### config.mk
export PLATFORM = asap7
export DESIGN_NAME = undiff_word_seq_flat
export DESIGN_NICKNAME = d
export VERILOG_FILES = /design/src/rtl/diff_pkg.sv /design/src/rtl/undiff_word_seq_if.sv /design/src/rtl/diff_chunk_acc.sv /design/src/rtl/undiff_word_seq.sv /design/src/flat_wrapper.sv
export SDC_FILE = /design/constraint.sdc
export NUM_CORES = 1
export LEC_CHECK = 0
export BUFFER_PORTS_ARGS = -buffer_cell BUFx2_ASAP7_75t_R
export CAP_MARGIN = 0
export CELL_PAD_IN_SITES_DETAIL_PLACEMENT = 1
export CELL_PAD_IN_SITES_GLOBAL_PLACEMENT = 1
export CORE_ASPECT_RATIO = 1.1
export CORE_MARGIN = 1.5
export CORE_UTILIZATION = 48
export CORNER = BC
export DETAILED_ROUTE_END_ITERATION = 16
export PLACE_DENSITY = 0.79
export SLEW_MARGIN = 15
export SYNTH_ARGS = -nofsm -noshare
export SYNTH_HDL_FRONTEND = slang
export SYNTH_HIERARCHICAL = 1
export SYNTH_MINIMUM_KEEP_SIZE = 0
export SYNTH_SLANG_ARGS = --single-unit
### constraint.sdc
# times in ps, capacitances in fF
create_clock -name clk -period 2010 [get_ports clk]
set_clock_uncertainty 15 [all_clocks]
set_input_delay 402 -clock clk [delete_from_list [all_inputs] [get_ports clk]]
set_output_delay 402 -clock clk [all_outputs]
set_load 5 [all_outputs]
### src/rtl/diff_pkg.sv
// Shared types and mod-4 arithmetic for the differential word encoder/decoder pair.
// Pure declarations, no latency.
// No handshake; consumers own their own flow control.
package diff_pkg;

    typedef logic [1:0] digit_t;

    typedef enum logic [1:0] {
        ST_IDLE = 2'd0,
        ST_RUN  = 2'd1,
        ST_DONE = 2'd2
    } state_t;

    // Sum of two base-4 digits; the 2-bit result drops any carry, giving mod 4.
    function automatic digit_t mod4_add(input digit_t a, input digit_t b);
        return a + b;
    endfunction

endpackage

### src/rtl/undiff_word_seq_if.sv
// Word-in / word-out handshake bundle for the sequential differential decoder.
// No logic, no latency.
// Valid/ready on both sides; master is the producer/consumer, slave is the decoder.
interface undiff_word_seq_if #(
    parameter int N = 100
);
    logic           in_valid;
    logic           in_ready;
    logic [2*N-1:0] word_in;
    logic           out_valid;
    logic           out_ready;
    logic [2*N-1:0] word_out;
    logic           busy;

    modport master (
        output in_valid, word_in, out_ready,
        input  in_ready, out_valid, word_out, busy
    );

    modport slave (
        input  in_valid, word_in, out_ready,
        output in_ready, out_valid, word_out, busy
    );
endinterface

### src/rtl/diff_chunk_acc.sv
// Running mod-4 prefix sum over P digits, most significant digit first, seeded by i_acc.
// Purely combinational, zero latency.
// No handshake; the caller decides when to sample the result.
module diff_chunk_acc
    import diff_pkg::*;
#(
    parameter int P = 4
) (
    input  digit_t         i_acc,
    input  logic [2*P-1:0] i_dig,
    output logic [2*P-1:0] o_dig,
    output digit_t         o_acc
);

    digit_t w_run;

    // Chain the digits from the top down; each decoded digit seeds the next one.
    always_comb begin
        w_run = i_acc;
        o_dig = '0;
        for (int j = P - 1; j >= 0; j--) begin
            w_run             = mod4_add(w_run, i_dig[2*j +: 2]);
            o_dig[2*j +: 2]   = w_run;
        end
        o_acc = w_run;
    end

endmodule

### src/rtl/undiff_word_seq.sv
// Sequential differential-word decoder: P base-4 digits per cycle, MSB chunk first.
// Latency N/P cycles from acceptance to out_valid; one word in flight at a time.
// in_ready only in IDLE; result held in DONE until out_ready, then back to IDLE.
module undiff_word_seq
    import diff_pkg::*;
#(
    parameter int N = 100,
    parameter int P = 4
) (
    input  logic                clk,
    input  logic                rst,
    undiff_word_seq_if.slave    bus
);

    localparam int             NC   = N / P;
    localparam int             CW   = $clog2(NC + 1);
    localparam logic [CW-1:0]  LAST = CW'(NC - 1);

    generate
        if (P < 1 || (N % P) != 0) begin : g_bad_cfg
            $error("undiff_word_seq: N must be a positive multiple of P");
        end
    endgenerate

    state_t          r_state;
    state_t          w_next;
    logic [2*N-1:0]  r_cap;
    logic [2*N-1:0]  r_res;
    logic [2*N-1:0]  r_word_out;
    logic [2*N-1:0]  w_res_next;
    digit_t          r_acc;
    digit_t          w_acc_next;
    logic [CW-1:0]   r_cnt;
    logic [2*P-1:0]  w_chunk_out;
    logic            w_accept;
    logic            w_last;
    logic            w_deliver;

    assign w_accept  = bus.in_valid && bus.in_ready;
    assign w_last    = (r_state == ST_RUN) && (r_cnt == LAST);
    assign w_deliver = bus.out_valid && bus.out_ready;

    // The capture register is shifted left each RUN cycle, so the next chunk is always at the top.
    diff_chunk_acc #(.P(P)) u_chunk (
        .i_acc (r_acc),
        .i_dig (r_cap[2*N-1 -: 2*P]),
        .o_dig (w_chunk_out),
        .o_acc (w_acc_next)
    );

    // Decoded chunks enter at the bottom and migrate up; after NC chunks the first one sits at the MSBs.
    assign w_res_next = (r_res << (2*P)) | (2*N)'(w_chunk_out);

    // State register.
    always_ff @(posedge clk or posedge rst) begin
        if (rst) r_state <= ST_IDLE;
        else     r_state <= w_next;
    end

    // Next-state decode.
    always_comb begin
        w_next = r_state;
        case (r_state)
            ST_IDLE: if (w_accept)  w_next = ST_RUN;
            ST_RUN:  if (w_last)    w_next = ST_DONE;
            ST_DONE: if (w_deliver) w_next = ST_IDLE;
            default:                w_next = ST_IDLE;
        endcase
    end

    // Handshake and status outputs follow the state directly.
    always_comb begin
        bus.in_ready  = (r_state == ST_IDLE);
        bus.out_valid = (r_state == ST_DONE);
        bus.busy      = (r_state == ST_RUN) || (r_state == ST_DONE);
    end

    assign bus.word_out = r_word_out;

    // Datapath: capture on acceptance, decode one chunk per RUN cycle, publish on the final chunk.
    always_ff @(posedge clk or posedge rst) begin
        if (rst) begin
            r_cap      <= '0;
            r_res      <= '0;
            r_word_out <= '0;
            r_acc      <= '0;
            r_cnt      <= '0;
        end else begin
            if (r_state == ST_IDLE && w_accept) begin
                r_cap <= bus.word_in;
                r_res <= '0;
                r_acc <= '0;
                r_cnt <= '0;
            end else if (r_state == ST_RUN) begin
                r_cap <= r_cap << (2*P);
                r_res <= w_res_next;
                r_acc <= w_acc_next;
                if (w_last) r_word_out <= w_res_next;
                else        r_cnt      <= r_cnt + CW'(1);
            end
        end
    end

endmodule

### src/flat_wrapper.sv
// flat-port wrapper written by rule: the top's interface ports become plain ports
module undiff_word_seq_flat import diff_pkg::*;
#(
    parameter int N = 100,
    parameter int P = 4
)
  (clk, rst, bus_in_valid, bus_word_in, bus_out_ready, bus_in_ready, bus_out_valid, bus_word_out, bus_busy);
  undiff_word_seq_if #(.N(N)) bus_i ();
  input  logic clk;
  input  logic rst;
  input wire logic [$bits(bus_i.in_valid)-1:0] bus_in_valid;
  input wire logic [$bits(bus_i.word_in)-1:0] bus_word_in;
  input wire logic [$bits(bus_i.out_ready)-1:0] bus_out_ready;
  output wire logic [$bits(bus_i.in_ready)-1:0] bus_in_ready;
  output wire logic [$bits(bus_i.out_valid)-1:0] bus_out_valid;
  output wire logic [$bits(bus_i.word_out)-1:0] bus_word_out;
  output wire logic [$bits(bus_i.busy)-1:0] bus_busy;
  assign bus_i.in_valid = bus_in_valid;
  assign bus_i.word_in = bus_word_in;
  assign bus_i.out_ready = bus_out_ready;
  assign bus_in_ready = bus_i.in_ready;
  assign bus_out_valid = bus_i.out_valid;
  assign bus_word_out = bus_i.word_out;
  assign bus_busy = bus_i.busy;
  undiff_word_seq #(.N(N), .P(P)) u_core (.clk(clk), .rst(rst), .bus(bus_i));
endmodule
After elaboration in Yosys (flattened, before gate mapping)
Index checks and enable logic that the tools add are counted.
Word-level totals
  flip-flop bits (word level): 601
  input port bits: 204
  output and inout port bits: 203
  logic and storage cells: 43
Cells by class
  add/sub/neg operators: 5
  eq/ne operators: 7
  multiplexer cells: 13
  bitwise logic cells: 2
  reductions and logical operators: 10
Operator list (number)
  $mux 200: 2
  $mux 192: 2
  $or 200x8->200: 1
  $mux 5: 3
  $mux 2: 5
  $add 2x2->2: 4
  $ne 2x2->1 const B: 3
  $pmux 2 s3: 1
  $reduce_and 3->1: 2
  $add 5x1->5 const B: 1
  $eq 5x5->1 const B: 1
  $logic_and 1x1->1: 4
  $eq 2x1->1 const B: 1
  $eq 2x2->1 const B: 1
  $logic_not 2->1: 1
  $ne 2x1->1 const B: 1
  $reduce_and 2->1: 1
  $reduce_bool 2->1: 1
  $logic_or 1x1->1: 1
  $not 1->1: 1

Depth between registers and ports, before layout
Gate-level depths: netlist (run 1).
  word-level depth: 7
  mapped depth: 7
  gate-level depth less buffers: 6

By module
Netlist (run 1), hierarchy kept.
By module, submodules not included
  undiff_word_seq: times used 1, cells an instance 2231, area each 375.872 µm², seq. area each 227.827 µm²
  diff_chunk_acc: times used 1, cells an instance 24, area each 3.237 µm², seq. area each 0.000 µm²

Least setup slack after synthesis (run 1)
No wires, ideal clock.
  kind: flip-flop to output port
  start point: register u_core.r_state[0]
  end point: output bus_busy
  data arrival time: 147.5 ps
  required time: 1593.0 ps
  setup slack: 1445.5 ps
  stages on the path, launching flop included: 7
  buffers on the path: 3
  path through: DFFASRHQNx1 INVx2 BUFx6f NAND2x2 BUFx6f BUFx3 NAND2x1
On the way
  word-level cells in the longest chain between the ends: 2
  elaborated cells on any way between the ends: 3
  classes of those cells: eq/ne (2); reduce/logical (1)
Ends and longest elaborated chain
  start: declaration: line undiff_word_seq.sv:25  | state_t r_state;
  start signal: assignment: line undiff_word_seq.sv:57  | else r_state <= w_next;
  $eq 2x1->1 or $eq 2x2->1 (tied branches): line undiff_word_seq.sv:75  | bus.busy = (r_state == ST_RUN) || (r_state == ST_DONE);
  $logic_or 1x1->1 *: line undiff_word_seq.sv:75
  end: declaration: line flat_wrapper.sv:17  | output wire logic [$bits(bus_i.busy)-1:0] bus_busy;
Mark *: on every way between the ends. The rest lies on a longest branch, timed or not.

Final worst setup path (run 1)
  start point: input bus_in_valid
  end point: register u_core.r_cap[35]
On the way
  word-level cells in the longest chain between the ends: 3
  elaborated cells on any way between the ends: 4
  classes of those cells: mux (1); reduce/logical (3)
Ends and longest elaborated chain
  start: declaration: line flat_wrapper.sv:11  | input wire logic [$bits(bus_i.in_valid)-1:0] bus_in_valid;
  $logic_and 1x1->1 *: line undiff_word_seq.sv:39  | assign w_accept = bus.in_valid && bus.in_ready;
  $logic_and 1x1->1 *: line undiff_word_seq.sv:89  | if (r_state == ST_IDLE && w_accept) begin
  $mux 200 or $reduce_bool 2->1 (tied branches)
  end signal: assignment: line undiff_word_seq.sv:90  | r_cap <= bus.word_in;
  end signal: assignment: line undiff_word_seq.sv:95  | r_cap <= r_cap << (2*P);
  end: declaration: line undiff_word_seq.sv:27  | logic [2*N-1:0] r_cap;
Marks and branches as above.
A chain may end at the register's enable or synchronous reset.

==> results of run 1 <==
## worst max-delay path: cells and delay by family
family / cells / cell delay, ps
buffers and inverters: 3 / 133
AO/OA/AOI/OAI: 2 / 118
## how the worst max path moves through the flow
stage	endpoint	slack, ps	startpoint	cells after the start
2_1_floorplan	u_core/bus.word_out[0]$_DFFE_PP0P_	434	rst	1
5_1_grt	bus_busy	1294	u_core/r_state[0]$_DFFE_PP0P_	4
4_1_cts	bus_busy	1305	u_core/r_state[1]$_DFFE_PP0P_	5
3_3_place_gp	u_core/r_cap[8]$_DFFE_PP0P_	1274	bus_in_valid	5
6_report	u_core/r_cap[35]$_DFFE_PP0P_	1299	bus_in_valid	5
3_5_place_dp	u_core/r_cap[24]$_DFFE_PP0P_	1268	bus_in_valid	5
## metal layers
metal  GRT usage (%)  up-vias  part of all wire [%]
M2              25.2    15000                    34
M5              1.79        8                   2.9
M6                 0        2                 0.087
M1                 -     8916                     -
M7                 0        -                     0
M3              22.5     1955                    49
M4              4.72      247                    13
## through the flow
stage / cells / total power [mW] / utilization [%] / setup WS, ps / hold slack (ps)
6_report: 3415 / 2.04 / 56.7 / 1299 / 21.6
5_1_grt: 3415 / 2.10 / 56.7 / 1294 / 23.7
4_1_cts: 3411 / 2.04 / 56.5 / 1305 / 21.6
3_5_place_dp: 3356 / 1.72 / 54.9 / 1268 / 23.3
3_3_place_gp: 3356 / 1.70 / 54.9 / 1274 / 23.1
2_1_floorplan: 2855 / 1.60 / - / 434 / 21.7
## kinds of logic after synthesis
| family | share of synthesized area (%) |
|---|---|
| buf+inv | 9.64 |
| simple gates | 4.92 |
| xor+xnor | 0.638 |
| other cells | 0.0115 |
| compound gates | 24.6 |
| fa+ha+maj | 0.104 |
| flops | 60.1 |
## cells in the final DEF (no fill, tap or decap), types with 4 or more instances in the layout
| master | instances |
|---|---|
| AO21x1_ASAP7_75t_R | 203 |
| OAI22x1_ASAP7_75t_R | 184 |
| BUFx3_ASAP7_75t_R | 12 |
| TIEHIx1_ASAP7_75t_R | 601 |
| INVx1_ASAP7_75t_R | 416 |
| DFFASRHQNx1_ASAP7_75t_R | 601 |
| BUFx6f_ASAP7_75t_R | 12 |
| AND2x2_ASAP7_75t_R | 4 |
| BUFx16f_ASAP7_75t_R | 32 |
| XNOR2x2_ASAP7_75t_R | 10 |
| OA21x2_ASAP7_75t_R | 8 |
| BUFx12_ASAP7_75t_R | 4 |
| AOI21x1_ASAP7_75t_R | 192 |
| AND3x1_ASAP7_75t_R | 193 |
| AO32x1_ASAP7_75t_R | 210 |
| INVx3_ASAP7_75t_R | 4 |
| XOR2x2_ASAP7_75t_R | 4 |
| BUFx2_ASAP7_75t_R | 412 |
| BUFx8_ASAP7_75t_R | 9 |
## cell usage after synthesis
cell / number
NOR2x1_ASAP7_75t_R: 1
AND3x1_ASAP7_75t_R: 194
OA211x2_ASAP7_75t_R: 3
AND2x2_ASAP7_75t_R: 4
NAND2x2_ASAP7_75t_R: 2
BUFx4f_ASAP7_75t_R: 26
AND3x2_ASAP7_75t_R: 1
OR4x1_ASAP7_75t_R: 1
OAI21x1_ASAP7_75t_R: 3
OR3x1_ASAP7_75t_R: 2
TIEHIx1_ASAP7_75t_R: 1
XOR2x2_ASAP7_75t_R: 4
OAI22x1_ASAP7_75t_R: 184
INVx1_ASAP7_75t_R: 417
XNOR2x2_ASAP7_75t_R: 10
AO32x1_ASAP7_75t_R: 210
AO22x1_ASAP7_75t_R: 1
NAND2x1_ASAP7_75t_R: 2
AND4x1_ASAP7_75t_R: 2
OA21x2_ASAP7_75t_R: 8
MAJx2_ASAP7_75t_R: 3
BUFx2_ASAP7_75t_R: 104
AND4x2_ASAP7_75t_R: 1
XOR2x1_ASAP7_75t_R: 1
DFFASRHQNx1_ASAP7_75t_R: 601
AOI21x1_ASAP7_75t_R: 192
INVx2_ASAP7_75t_R: 2
AO21x1_ASAP7_75t_R: 204
OR2x2_ASAP7_75t_R: 1
BUFx3_ASAP7_75t_R: 45
BUFx6f_ASAP7_75t_R: 25
## cell type report
class	count	area share, %
flip-flops and latches	601	51.6
multi-input cells	1034	26.0
repair buffers	434	7.62
tie cells	601	5.95
inverters	419	4.16
clock buffers	47	2.70
well taps	271	1.79
clock inverters	8	0.218
## sequential cells by signal, summed over array words and instances (netlist names)
name                 cells
u_core/bus.word_out    200
u_core/r_acc             2
u_core/r_cap           200
u_core/r_cnt             5
u_core/r_res           192
u_core/r_state           2
## power breakdown
group	internal, mW	total (mW)	leakage, nW	switching [mW]
sequential	0.680	0.844	66.0	0.163
clock	0.169	0.325	12.2	0.156
combinational	0.364	0.873	88.3	0.509
total	1.21	2.04	167	0.828
==> impl_metrics.env, run 1 <==
export IMPL_postRouteAntennaNets=0
export IMPL_overflow=0
export IMPL_placed_cell_area_sq_um=428
export IMPL_drive_gt1_share_pct=16.9
export IMPL_place_gp_congestion=0.585
export IMPL_place_hpwl_microns=6330
export IMPL_detailroute_via_count=26100
export IMPL_die_y_microns=32.5
export IMPL_critPathMaxStageDelay_ps=90
export IMPL_ys_seq_area_share_pct=60.1
export IMPL_m2_routed_wirelength_after_detailed_routing_microns=3180
export IMPL_hold_depth=1
export IMPL_worstPathRequired_ps=2054
export IMPL_violated_checks="slew limit"
export IMPL_max_cap_violations=0
export IMPL_syn2layout_area_growth_pct=16.5
export IMPL_criticalPathCategory="primary input to flip-flop"
export IMPL_wl_per_cell_microns=2.70
export IMPL_die_x_microns=29.8
export IMPL_worst_hold_path_endpoint="u_core/r_res[71]$_DFFE_PP0P_"
export IMPL_floorplan_initialDensity_pct=48.6
export IMPL_drt_initial_drc_count=905
export IMPL_setup_worst_path_end_class="flip-flop"
export IMPL_fmaxAchievable_mhz=1410
export IMPL_filler_cell_count=5236
export IMPL_finalSetupTns_ps=0
export IMPL_via_count_of_the_first_global_routing_pass=24300
export IMPL_synthesis_area_sq_um=379
export IMPL_synth_top_cell_by_area="DFFASRHQNx1_ASAP7_75t_R"
export IMPL_power_per_cell_area_nw_per_um2=4620
export IMPL_m4_wirelength_microns=1210
export IMPL_final_cell_area_sq_um=442
export IMPL_timing_final_crit_period_ps=711
export IMPL_ir_worst_vdd_uv=1680
export IMPL_worstRegToRegCells=5
export IMPL_final_hold_viol_count=0
export IMPL_clock_path_buffers=3
export IMPL_detailedRoute_firstPassIterationCount=4
export IMPL_critical_path_startpoint_type="primary input"
export IMPL_timing_critical_path_cells="BUFx2, OAI21x1, BUFx3, BUFx6f, AO21x1"
export IMPL_clock_tree_htree_level_count=1
export IMPL_final_max_slew_violation_count=38
export IMPL_die_area_sq_um=968
export IMPL_area_of_the_multi_input_gates_sq_um=115
export IMPL_postCtsSetupBuffers=0
export IMPL_cts_root_buffer="BUFx8_ASAP7_75t_R"
export IMPL_regArea_sq_um=228
export IMPL_drt_drc_violations_left=0
export IMPL_core_area_sq_um=779
export IMPL_r2r_end="u_core/r_cap[35]$_DFFE_PP0P_"
export IMPL_tightestPinTransition_ps=350
export IMPL_synth_cells=2255
export IMPL_synth_seq_cells=601
export IMPL_hold_path_class="flip-flop to flip-flop"
export IMPL_r2r_start="u_core/r_state[0]$_DFFE_PP0P_"
export IMPL_std_cell_rows=108
export IMPL_post_synth_main_area_contributors="DFFASRHQNx1_ASAP7_75t_R (60%), OAI22x1_ASAP7_75t_R (7.1%), AO32x1_ASAP7_75t_R (6.5%)"
export IMPL_clock_latency_at_the_later_pin_of_the_worst_skew_pair_ps=82
export IMPL_tritoncts="done"
export IMPL_slew_headroom_pct=-9.32
export IMPL_synth_warning_count=34
export IMPL_detailroute_wirelength_m3_microns=4540
export IMPL_timing_critical_path_slowest_stage_cell="OAI21x1_ASAP7_75t_R"
export IMPL_hold_buffers=0
export IMPL_final_setup_viols=0
export IMPL_layout_nets=3325
export IMPL_rsz0062_at_grt="no"
export IMPL_path_clk_slew_ps=17
export IMPL_pin_count_of_the_biggest_net_entering_global_routing=194
export IMPL_final_min_period_over_clock_period_pct=35.4
export IMPL_holdCritStartpoint="u_core/r_res[63]$_DFFE_PP0P_"
export IMPL_grt_first_pass_wirelength_microns=14000
export IMPL_status="finished, violations left"
export IMPL_post_synth_top_area_share_pct=60.1
export IMPL_post_cts_resized=0
export IMPL_critPathArrivalTime_ps=755
export IMPL_postRouteWirelength_microns=9210
export IMPL_detail_route_vias_per_cell=7.65
export IMPL_ios=407
export IMPL_cts_buffers=30
export IMPL_global_route_usage_total_pct=11.0
export IMPL_reg2reg_slack_ps=1466
export IMPL_post_synth_num_cell_types=31
export IMPL_clkSinkCount=601
export IMPL_power_leakage_nw=167
export IMPL_n_antenna_cell=0
export IMPL_worst_path_max_fanout=105
export IMPL_mean_area_per_synthesized_cell_sq_um=0.168
export IMPL_placement_io_buffers=406
Power figures use the tool's default switching activity.
==> inputs of run 2 (changes only) <==
--- a/config.mk
+++ b/config.mk
@@ -5,6 +5,7 @@
 export SDC_FILE = /design/constraint.sdc
 export NUM_CORES = 1
 export LEC_CHECK = 0
+export ABC_AREA = 1
 export BUFFER_PORTS_ARGS = -buffer_cell BUFx2_ASAP7_75t_R
 export CAP_MARGIN = 0
 export CELL_PAD_IN_SITES_DETAIL_PLACEMENT = 1
==> constraint.sdc (replaced) <==
# times in ps, capacitances in fF
create_clock -name clk -period 750 [get_ports clk]
set_clock_uncertainty 15 [all_clocks]
set_input_delay 150 -clock clk [delete_from_list [all_inputs] [get_ports clk]]
set_output_delay 150 -clock clk [all_outputs]
set_load 5 [all_outputs]
==> run 2 against run 1 <==
The flow now finishes without violations. Final cell count grew 5.8%. Critical path depth grew 2. Flip-flop and latch count is the same. Count of clock-buffer cells in the layout is the same. Die area grew 3.7%. Sequential share of layout area shrank 2.1 points. Core utilization grew 0.19 points. Worst setup slack lost 1000 ps. Sequential power grew 150%. Synthesized cell count grew 6.8%. Routed wire length shrank 5.5%.
==> impl_metrics.env, run 2 <==
export IMPL_status="finished clean"
export IMPL_wl_per_cell_microns=2.41
export IMPL_final_cell_area_sq_um=461
export IMPL_path_clk_slew_ps=17
export IMPL_power_per_cell_area_nw_per_um2=11400
export IMPL_synth_common_cells="DFFASRHQNx1_ASAP7_75t_R (601), INVx1_ASAP7_75t_R (596), OAI21x1_ASAP7_75t_R (393)"
export IMPL_floorplan_initialDensity_pct=48.7
export IMPL_rsz0062_at_grt="no"
export IMPL_m4_wirelength_microns=859
export IMPL_final_hold_viol_count=0
export IMPL_post_layout_total_power_mw=5.26
export IMPL_tightestPinTransition_ps=292
export IMPL_drt_drc_violations_left=0
export IMPL_r2r_start="u_core/r_state[0]$_DFFE_PP0P_"
export IMPL_die_area_sq_um=1000
export IMPL_clock_latency_at_the_later_pin_of_the_worst_skew_pair_ps=79
export IMPL_post_synth_num_cell_types=29
export IMPL_placement_io_buffers=406
export IMPL_fmaxAchievable_mhz=2160
export IMPL_detail_route_vias_per_cell=6.92
export IMPL_hold_path_class="flip-flop to flip-flop"
export IMPL_power_leakage_nw=185
export IMPL_postRouteAntennaNets=0
export IMPL_clock_path_buffers=3
export IMPL_tritoncts="done"
export IMPL_seqPwrFrac_pct=39.9
export IMPL_combinationalPowerShare_pct=43.3
export IMPL_synth_top_cell_by_area="DFFASRHQNx1_ASAP7_75t_R"
export IMPL_post_place_ws_ps=270
export IMPL_m2_routed_wirelength_after_detailed_routing_microns=3230
export IMPL_swShare_pct=41.6
export IMPL_synth_cells=2408
export IMPL_syn2layout_area_growth_pct=16.8
export IMPL_finalSetupTns_ps=0
export IMPL_ios=407
export IMPL_layout_nets=3520
export IMPL_criticalPathCategory="flip-flop to flip-flop"
export IMPL_synth_warning_count=34
export IMPL_hold_worst_slack_ps=15.9
export IMPL_asr_flop_ratio_synth_pct=100
export IMPL_place_hpwl_microns=6280
export IMPL_mean_area_per_synthesized_cell_sq_um=0.164
export IMPL_cts_root_buffer="BUFx8_ASAP7_75t_R"
export IMPL_synth_most_common_cell="DFFASRHQNx1_ASAP7_75t_R"
export IMPL_max_cap_violations=0
export IMPL_die_y_microns=33.1
export IMPL_pin_count_of_the_biggest_net_entering_global_routing=151
export IMPL_global_route_usage_total_pct=10.2
export IMPL_post_synth_top_area_share_pct=57.8
export IMPL_internal_power_mw=3.07
export IMPL_detailroute_wirelength_m3_microns=4340
export IMPL_critPathArrivalTime_ps=506
export IMPL_netSwitchingPower_mw=2.19
export IMPL_finalNonFillerCells=3612
export IMPL_dpl_cell_count=3556
export IMPL_core_area_sq_um=810
export IMPL_fin_ws_ps=287
export IMPL_filler_cell_count=5476
export IMPL_worst_hold_path_endpoint="u_core/bus.word_out[194]$_DFFE_PP0P_"
export IMPL_area_of_the_multi_input_gates_sq_um=126
export IMPL_hold_depth=1
export IMPL_via_count_of_the_first_global_routing_pass=24000
export IMPL_holdCritStartpoint="u_core/r_res[186]$_DFFE_PP0P_"
export IMPL_final_max_slew_violation_count=0
export IMPL_std_cell_rows=110
export IMPL_cts_buffers=30
export IMPL_drive_gt1_share_pct=15.1
export IMPL_worst_path_max_fanout=101
export IMPL_hold_buffers=0
export IMPL_detailroute_via_count=25000
export IMPL_postRouteWirelength_microns=8700
export IMPL_synth_seq_cells=601
export IMPL_final_setup_viols=0
export IMPL_die_x_microns=30.3
export IMPL_detailedRoute_firstPassIterationCount=4
export IMPL_synth_ff_type="DFFASRHQNx1_ASAP7_75t_R"
export IMPL_worstPathRequired_ps=793
export IMPL_drt_initial_drc_count=482
export IMPL_finish_utilization_pct=56.9
export IMPL_clock_tree_htree_level_count=1
export IMPL_grt_first_pass_wirelength_microns=13500
export IMPL_clkSinkCount=601
export IMPL_clock_power_share_pct=16.7
export IMPL_overflow=0
export IMPL_slew_headroom_pct=8.67
export IMPL_timing_final_crit_period_ps=463
export IMPL_ir_worst_vdd_uv=4790
export IMPL_r2r_end="u_core/bus.word_out[58]$_DFFE_PP0P_"
export IMPL_critical_path_startpoint_type="flip-flop"
export IMPL_final_min_period_over_clock_period_pct=61.7
export IMPL_setup_worst_path_end_class="flip-flop"
export IMPL_place_gp_congestion=0.556
export IMPL_post_synth_main_area_contributors="DFFASRHQNx1_ASAP7_75t_R (58%), OAI21x1_ASAP7_75t_R (12%), AOI22x1_ASAP7_75t_R (7.1%)"
export IMPL_postCtsSetupBuffers=0
export IMPL_synthesis_area_sq_um=394
export IMPL_commonest_cells_after_routing_fill_and_taps_aside="DFFASRHQNx1_ASAP7_75t_R (601), TIEHIx1_ASAP7_75t_R (601), INVx1_ASAP7_75t_R (594)"
export IMPL_regArea_sq_um=228
export IMPL_worstRegToRegCells=7
export IMPL_ys_seq_area_share_pct=57.8
export IMPL_placed_cell_area_sq_um=446
export IMPL_n_antenna_cell=0
export IMPL_reg2reg_slack_ps=287
export IMPL_post_cts_resized=0
## run 2: cells by family after synthesis
family                 count (synthesis)  share of synthesized area, %
AO/OA/AOI/OAI                        804                          26.0
XOR/XNOR                              10                         0.414
buffers and inverters                754                          10.4
flip-flops                           601                          57.8
other                                  1                        0.0111
AND/OR/NAND/NOR                      238                          5.43
## run 2: routing by layer
layer  vias to the layer above  GRT usage [%]  share of wire, %
M7                           -              0                 0
M6                           0              0                 0
M5                           4           2.03               3.1
M4                         242           3.38               9.9
M3                        1387           20.8                50
M2                       14500           23.9                37
M1                        8905              -                 -
## run 2: cell type report
cell class | instances | share of cell area (%)
repair buffers | 434 | 7.34
clock inverters | 5 | 0.0918
inverters | 596 | 5.68
clock buffers | 47 | 2.69
flip-flops and latches | 601 | 49.5
tie cells | 601 | 5.71
well taps | 276 | 1.75
multi-input cells | 1052 | 27.3
## run 2: worst max-delay path by stage
stage / slack (ps) / cells after the start / from / to
detailed placement: 270 / 7 / bus_in_valid / u_core/r_res[145]$_DFFE_PP0P_
global route: 278 / 4 / u_core/r_state[0]$_DFFE_PP0P_ / bus_busy
floorplan: 7 / 1 / rst / u_core/bus.word_out[0]$_DFFE_PP0P_
CTS: 285 / 4 / u_core/r_state[0]$_DFFE_PP0P_ / bus_busy
global placement: 275 / 7 / bus_in_valid / u_core/r_res[145]$_DFFE_PP0P_
finish: 287 / 7 / u_core/r_state[0]$_DFFE_PP0P_ / u_core/bus.word_out[58]$_DFFE_PP0P_
## run 2: power groups by stage
stage	Clock (mW)	Combinational, mW	Sequential, mW
floorplan	0	1.91	2.10
global placement	0	2.24	2.12
detailed placement	0	2.27	2.13
CTS	0.890	2.28	2.11
global route	0.922	2.40	2.13
finish	0.879	2.28	2.10
## run 2: critical path, cell delays in order (launching register included)
cell	delay, ps
DFFASRHQNx1_ASAP7_75t_R	59
INVx1_ASAP7_75t_R	18
NAND2x1_ASAP7_75t_R	82
NOR2x1_ASAP7_75t_R	38
NAND2x2_ASAP7_75t_R	59
BUFx6f_ASAP7_75t_R	44
NAND2x1_ASAP7_75t_R	18
OAI21x1_ASAP7_75t_R	11
==> inputs of run 3 (changes only) <==
--- a/config.mk
+++ b/config.mk
@@ -12,10 +12,10 @@
 export CELL_PAD_IN_SITES_GLOBAL_PLACEMENT = 1
 export CORE_ASPECT_RATIO = 1.1
 export CORE_MARGIN = 1.5
-export CORE_UTILIZATION = 48
+export CORE_UTILIZATION = 43
 export CORNER = BC
 export DETAILED_ROUTE_END_ITERATION = 16
-export PLACE_DENSITY = 0.79
+export PLACE_DENSITY = 0.75
 export SLEW_MARGIN = 15
 export SYNTH_ARGS = -nofsm -noshare
 export SYNTH_HDL_FRONTEND = slang
==> constraint.sdc (replaced) <==
# times in ps, capacitances in fF
create_clock -name clk -period 425 [get_ports clk]
set_clock_uncertainty 15 [all_clocks]
set_input_delay 85 -clock clk [delete_from_list [all_inputs] [get_ports clk]]
set_output_delay 85 -clock clk [all_outputs]
set_load 5 [all_outputs]
==> run 3 against run 2 <==
Flip-flop and latch count unchanged. Combinational power up 78%. Die area up 11%. Hold slack worse by 6.4 ps. Global-route usage decreased by 0.15 points. Routed wire length increased by 7.8%. Clock power grew 77%. Sequential power grew 77%. Final cell count increased by 6.8%. Total power grew 78%. Critical path type is now flip-flop to output port.
==> impl_metrics.env, run 3 (same netlist as run 2, synthesis figures left out) <==
export IMPL_swShare_pct=42.2
export IMPL_place_hpwl_microns=6620
export IMPL_commonest_cells_after_routing_fill_and_taps_aside="BUFx2_ASAP7_75t_R (612), DFFASRHQNx1_ASAP7_75t_R (601), TIEHIx1_ASAP7_75t_R (601)"
export IMPL_overflow=0
export IMPL_critical_path_top_cell_by_count="NAND2x1_ASAP7_75t_R"
export IMPL_final_min_period_over_clock_period_pct=82.5
export IMPL_std_cell_rows=117
export IMPL_power_leakage_nw=197
export IMPL_m2_routed_wirelength_after_detailed_routing_microns=3420
export IMPL_layout_nets=3747
export IMPL_drive_gt1_share_pct=20.6
export IMPL_timing_critical_path_slowest_stage_cell="DFFASRHQNx1_ASAP7_75t_R"
export IMPL_syn2layout_area_growth_pct=21.3
export IMPL_global_route_usage_total_pct=10.0
export IMPL_timing_final_crit_period_ps=350
export IMPL_worstRegToRegCells=7
export IMPL_hold_path_class="primary input to flip-flop"
export IMPL_postCtsSetupBuffers=0
export IMPL_critPathArrivalTime_ps=250
export IMPL_criticalPathCategory="flip-flop to output port"
export IMPL_critPathMaxStageDelay_ps=60
export IMPL_netSwitchingPower_mw=3.94
export IMPL_floorplan_initialDensity_pct=43.3
export IMPL_finalSetupTns_ps=0
export IMPL_final_setup_viols=0
export IMPL_holdCritStartpoint="bus_word_in[96]"
export IMPL_clock_power_share_pct=16.7
export IMPL_core_area_sq_um=911
export IMPL_clock_latency_at_the_later_pin_of_the_worst_skew_pair_ps=84
export IMPL_detailroute_via_count=26500
export IMPL_ir_worst_vdd_uv=6670
export IMPL_postRouteAntennaNets=0
export IMPL_fin_ws_ps=74.5
export IMPL_pin_count_of_the_biggest_net_entering_global_routing=162
export IMPL_hold_depth=4
export IMPL_mostFrequentLayoutCell="BUFx2_ASAP7_75t_R"
export IMPL_ios=407
export IMPL_critical_path_startpoint_type="flip-flop"
export IMPL_post_place_ws_ps=105
export IMPL_worst_hold_path_endpoint="u_core/r_cap[96]$_DFFE_PP0P_"
export IMPL_dpl_cell_count=3599
export IMPL_tightestPinTransition_ps=282
export IMPL_placement_io_buffers=406
export IMPL_path_clk_slew_ps=17
export IMPL_cts_buffers=31
export IMPL_timing_critical_path_cells="INVx1, NAND2x1, BUFx3, NAND2x1, BUFx2"
export IMPL_n_antenna_cell=0
export IMPL_hold_buffers=197
export IMPL_m4_wirelength_microns=916
export IMPL_detail_route_vias_per_cell=6.87
export IMPL_final_hold_viol_count=0
export IMPL_post_layout_total_power_mw=9.33
export IMPL_max_cap_violations=0
export IMPL_reg2reg_slack_ps=125
export IMPL_die_y_microns=34.8
export IMPL_postRouteWirelength_microns=9380
export IMPL_detailroute_wirelength_m3_microns=4780
export IMPL_r2r_start="u_core/r_state[0]$_DFFE_PP0P_"
export IMPL_die_area_sq_um=1110
export IMPL_post_cts_resized=0
export IMPL_finalNonFillerCells=3859
export IMPL_r2r_end="u_core/bus.word_out[58]$_DFFE_PP0P_"
export IMPL_internal_power_mw=5.39
export IMPL_place_gp_congestion=0.555
export IMPL_clkSinkCount=601
export IMPL_grt_first_pass_wirelength_microns=14400
export IMPL_wl_per_cell_microns=2.43
export IMPL_die_x_microns=31.9
export IMPL_rsz0062_at_grt="no"
export IMPL_worstPathRequired_ps=325
export IMPL_worst_path_max_fanout=19
export IMPL_final_max_slew_violation_count=0
export IMPL_drt_drc_violations_left=0
export IMPL_drt_initial_drc_count=622
export IMPL_fmaxAchievable_mhz=2850
export IMPL_clock_path_buffers=3
export IMPL_power_per_cell_area_nw_per_um2=19500
export IMPL_slew_headroom_pct=11.9
export IMPL_detailedRoute_firstPassIterationCount=4
export IMPL_via_count_of_the_first_global_routing_pass=25400
export IMPL_hold_worst_slack_ps=9.48
export IMPL_clock_tree_htree_level_count=1
export IMPL_setup_worst_path_end_class="output port"
export IMPL_tritoncts="done"
export IMPL_combinationalPowerShare_pct=43.5
export IMPL_cts_root_buffer="BUFx8_ASAP7_75t_R"
export IMPL_seqPwrFrac_pct=39.8
export IMPL_status="finished clean"
## run 3: metrics by stage
stage          util [%]  area (sq um)
2_1_floorplan         -           421
3_3_place_gp       49.4           450
3_5_place_dp       49.4           450
4_1_cts            52.4           478
5_1_grt            52.5           479
6_report           52.5           479
## run 3: layout make-up
class | instances | area, sq um
clock inverters | 11 | 1.75
flip-flops and latches | 601 | 228
multi-input cells | 1052 | 126
clock buffers | 45 | 11.7
inverters | 596 | 26.3
repair buffers | 660 | 50.6
tie cells | 601 | 26.3
fillers | 6063 | 432
well taps | 293 | 8.54
## run 3: metal layers
metal / part of all wire, % / vias up / global-route usage, %
M7: 0 / - / 0
M3: 51 / 1543 / 21.3
M1: - / 9361 / -
M4: 9.8 / 242 / 2.83
M5: 2.8 / 0 / 1.75
M6: 0 / 0 / 0
M2: 36 / 15400 / 23.3
## run 3: power groups by stage
stage                     clock [mW]  sequential (mW)  combinational [mW]
after floorplan                    0             3.68                3.37
after CTS                       1.57             3.72                4.07
after global placement             0             3.75                3.96
after detailed placement           0             3.77                4.01
after global routing            1.63             3.77                4.28
final                           1.56             3.72                4.06
## run 3: how the worst max path moves through the flow
stage	startpoint	to	slack, ps
after floorplan	rst	u_core/bus.word_out[0]$_DFFE_PP0P_	39
after global placement	bus_in_valid	u_core/r_cnt[3]$_DFFE_PP0P_	106
after detailed placement	bus_in_valid	u_core/r_cnt[2]$_DFFE_PP0P_	105
after CTS	u_core/r_state[0]$_DFFE_PP0P_	bus_busy	64
after global routing	u_core/r_state[0]$_DFFE_PP0P_	bus_busy	60
final	u_core/r_state[0]$_DFFE_PP0P_	bus_busy	75
## run 3: critical path: cells and delay by family (launching register included)
kind	cells	cell delay [ps]
DFF	1	60
and+or+nand+nor	2	37
buffers and inverters	3	72
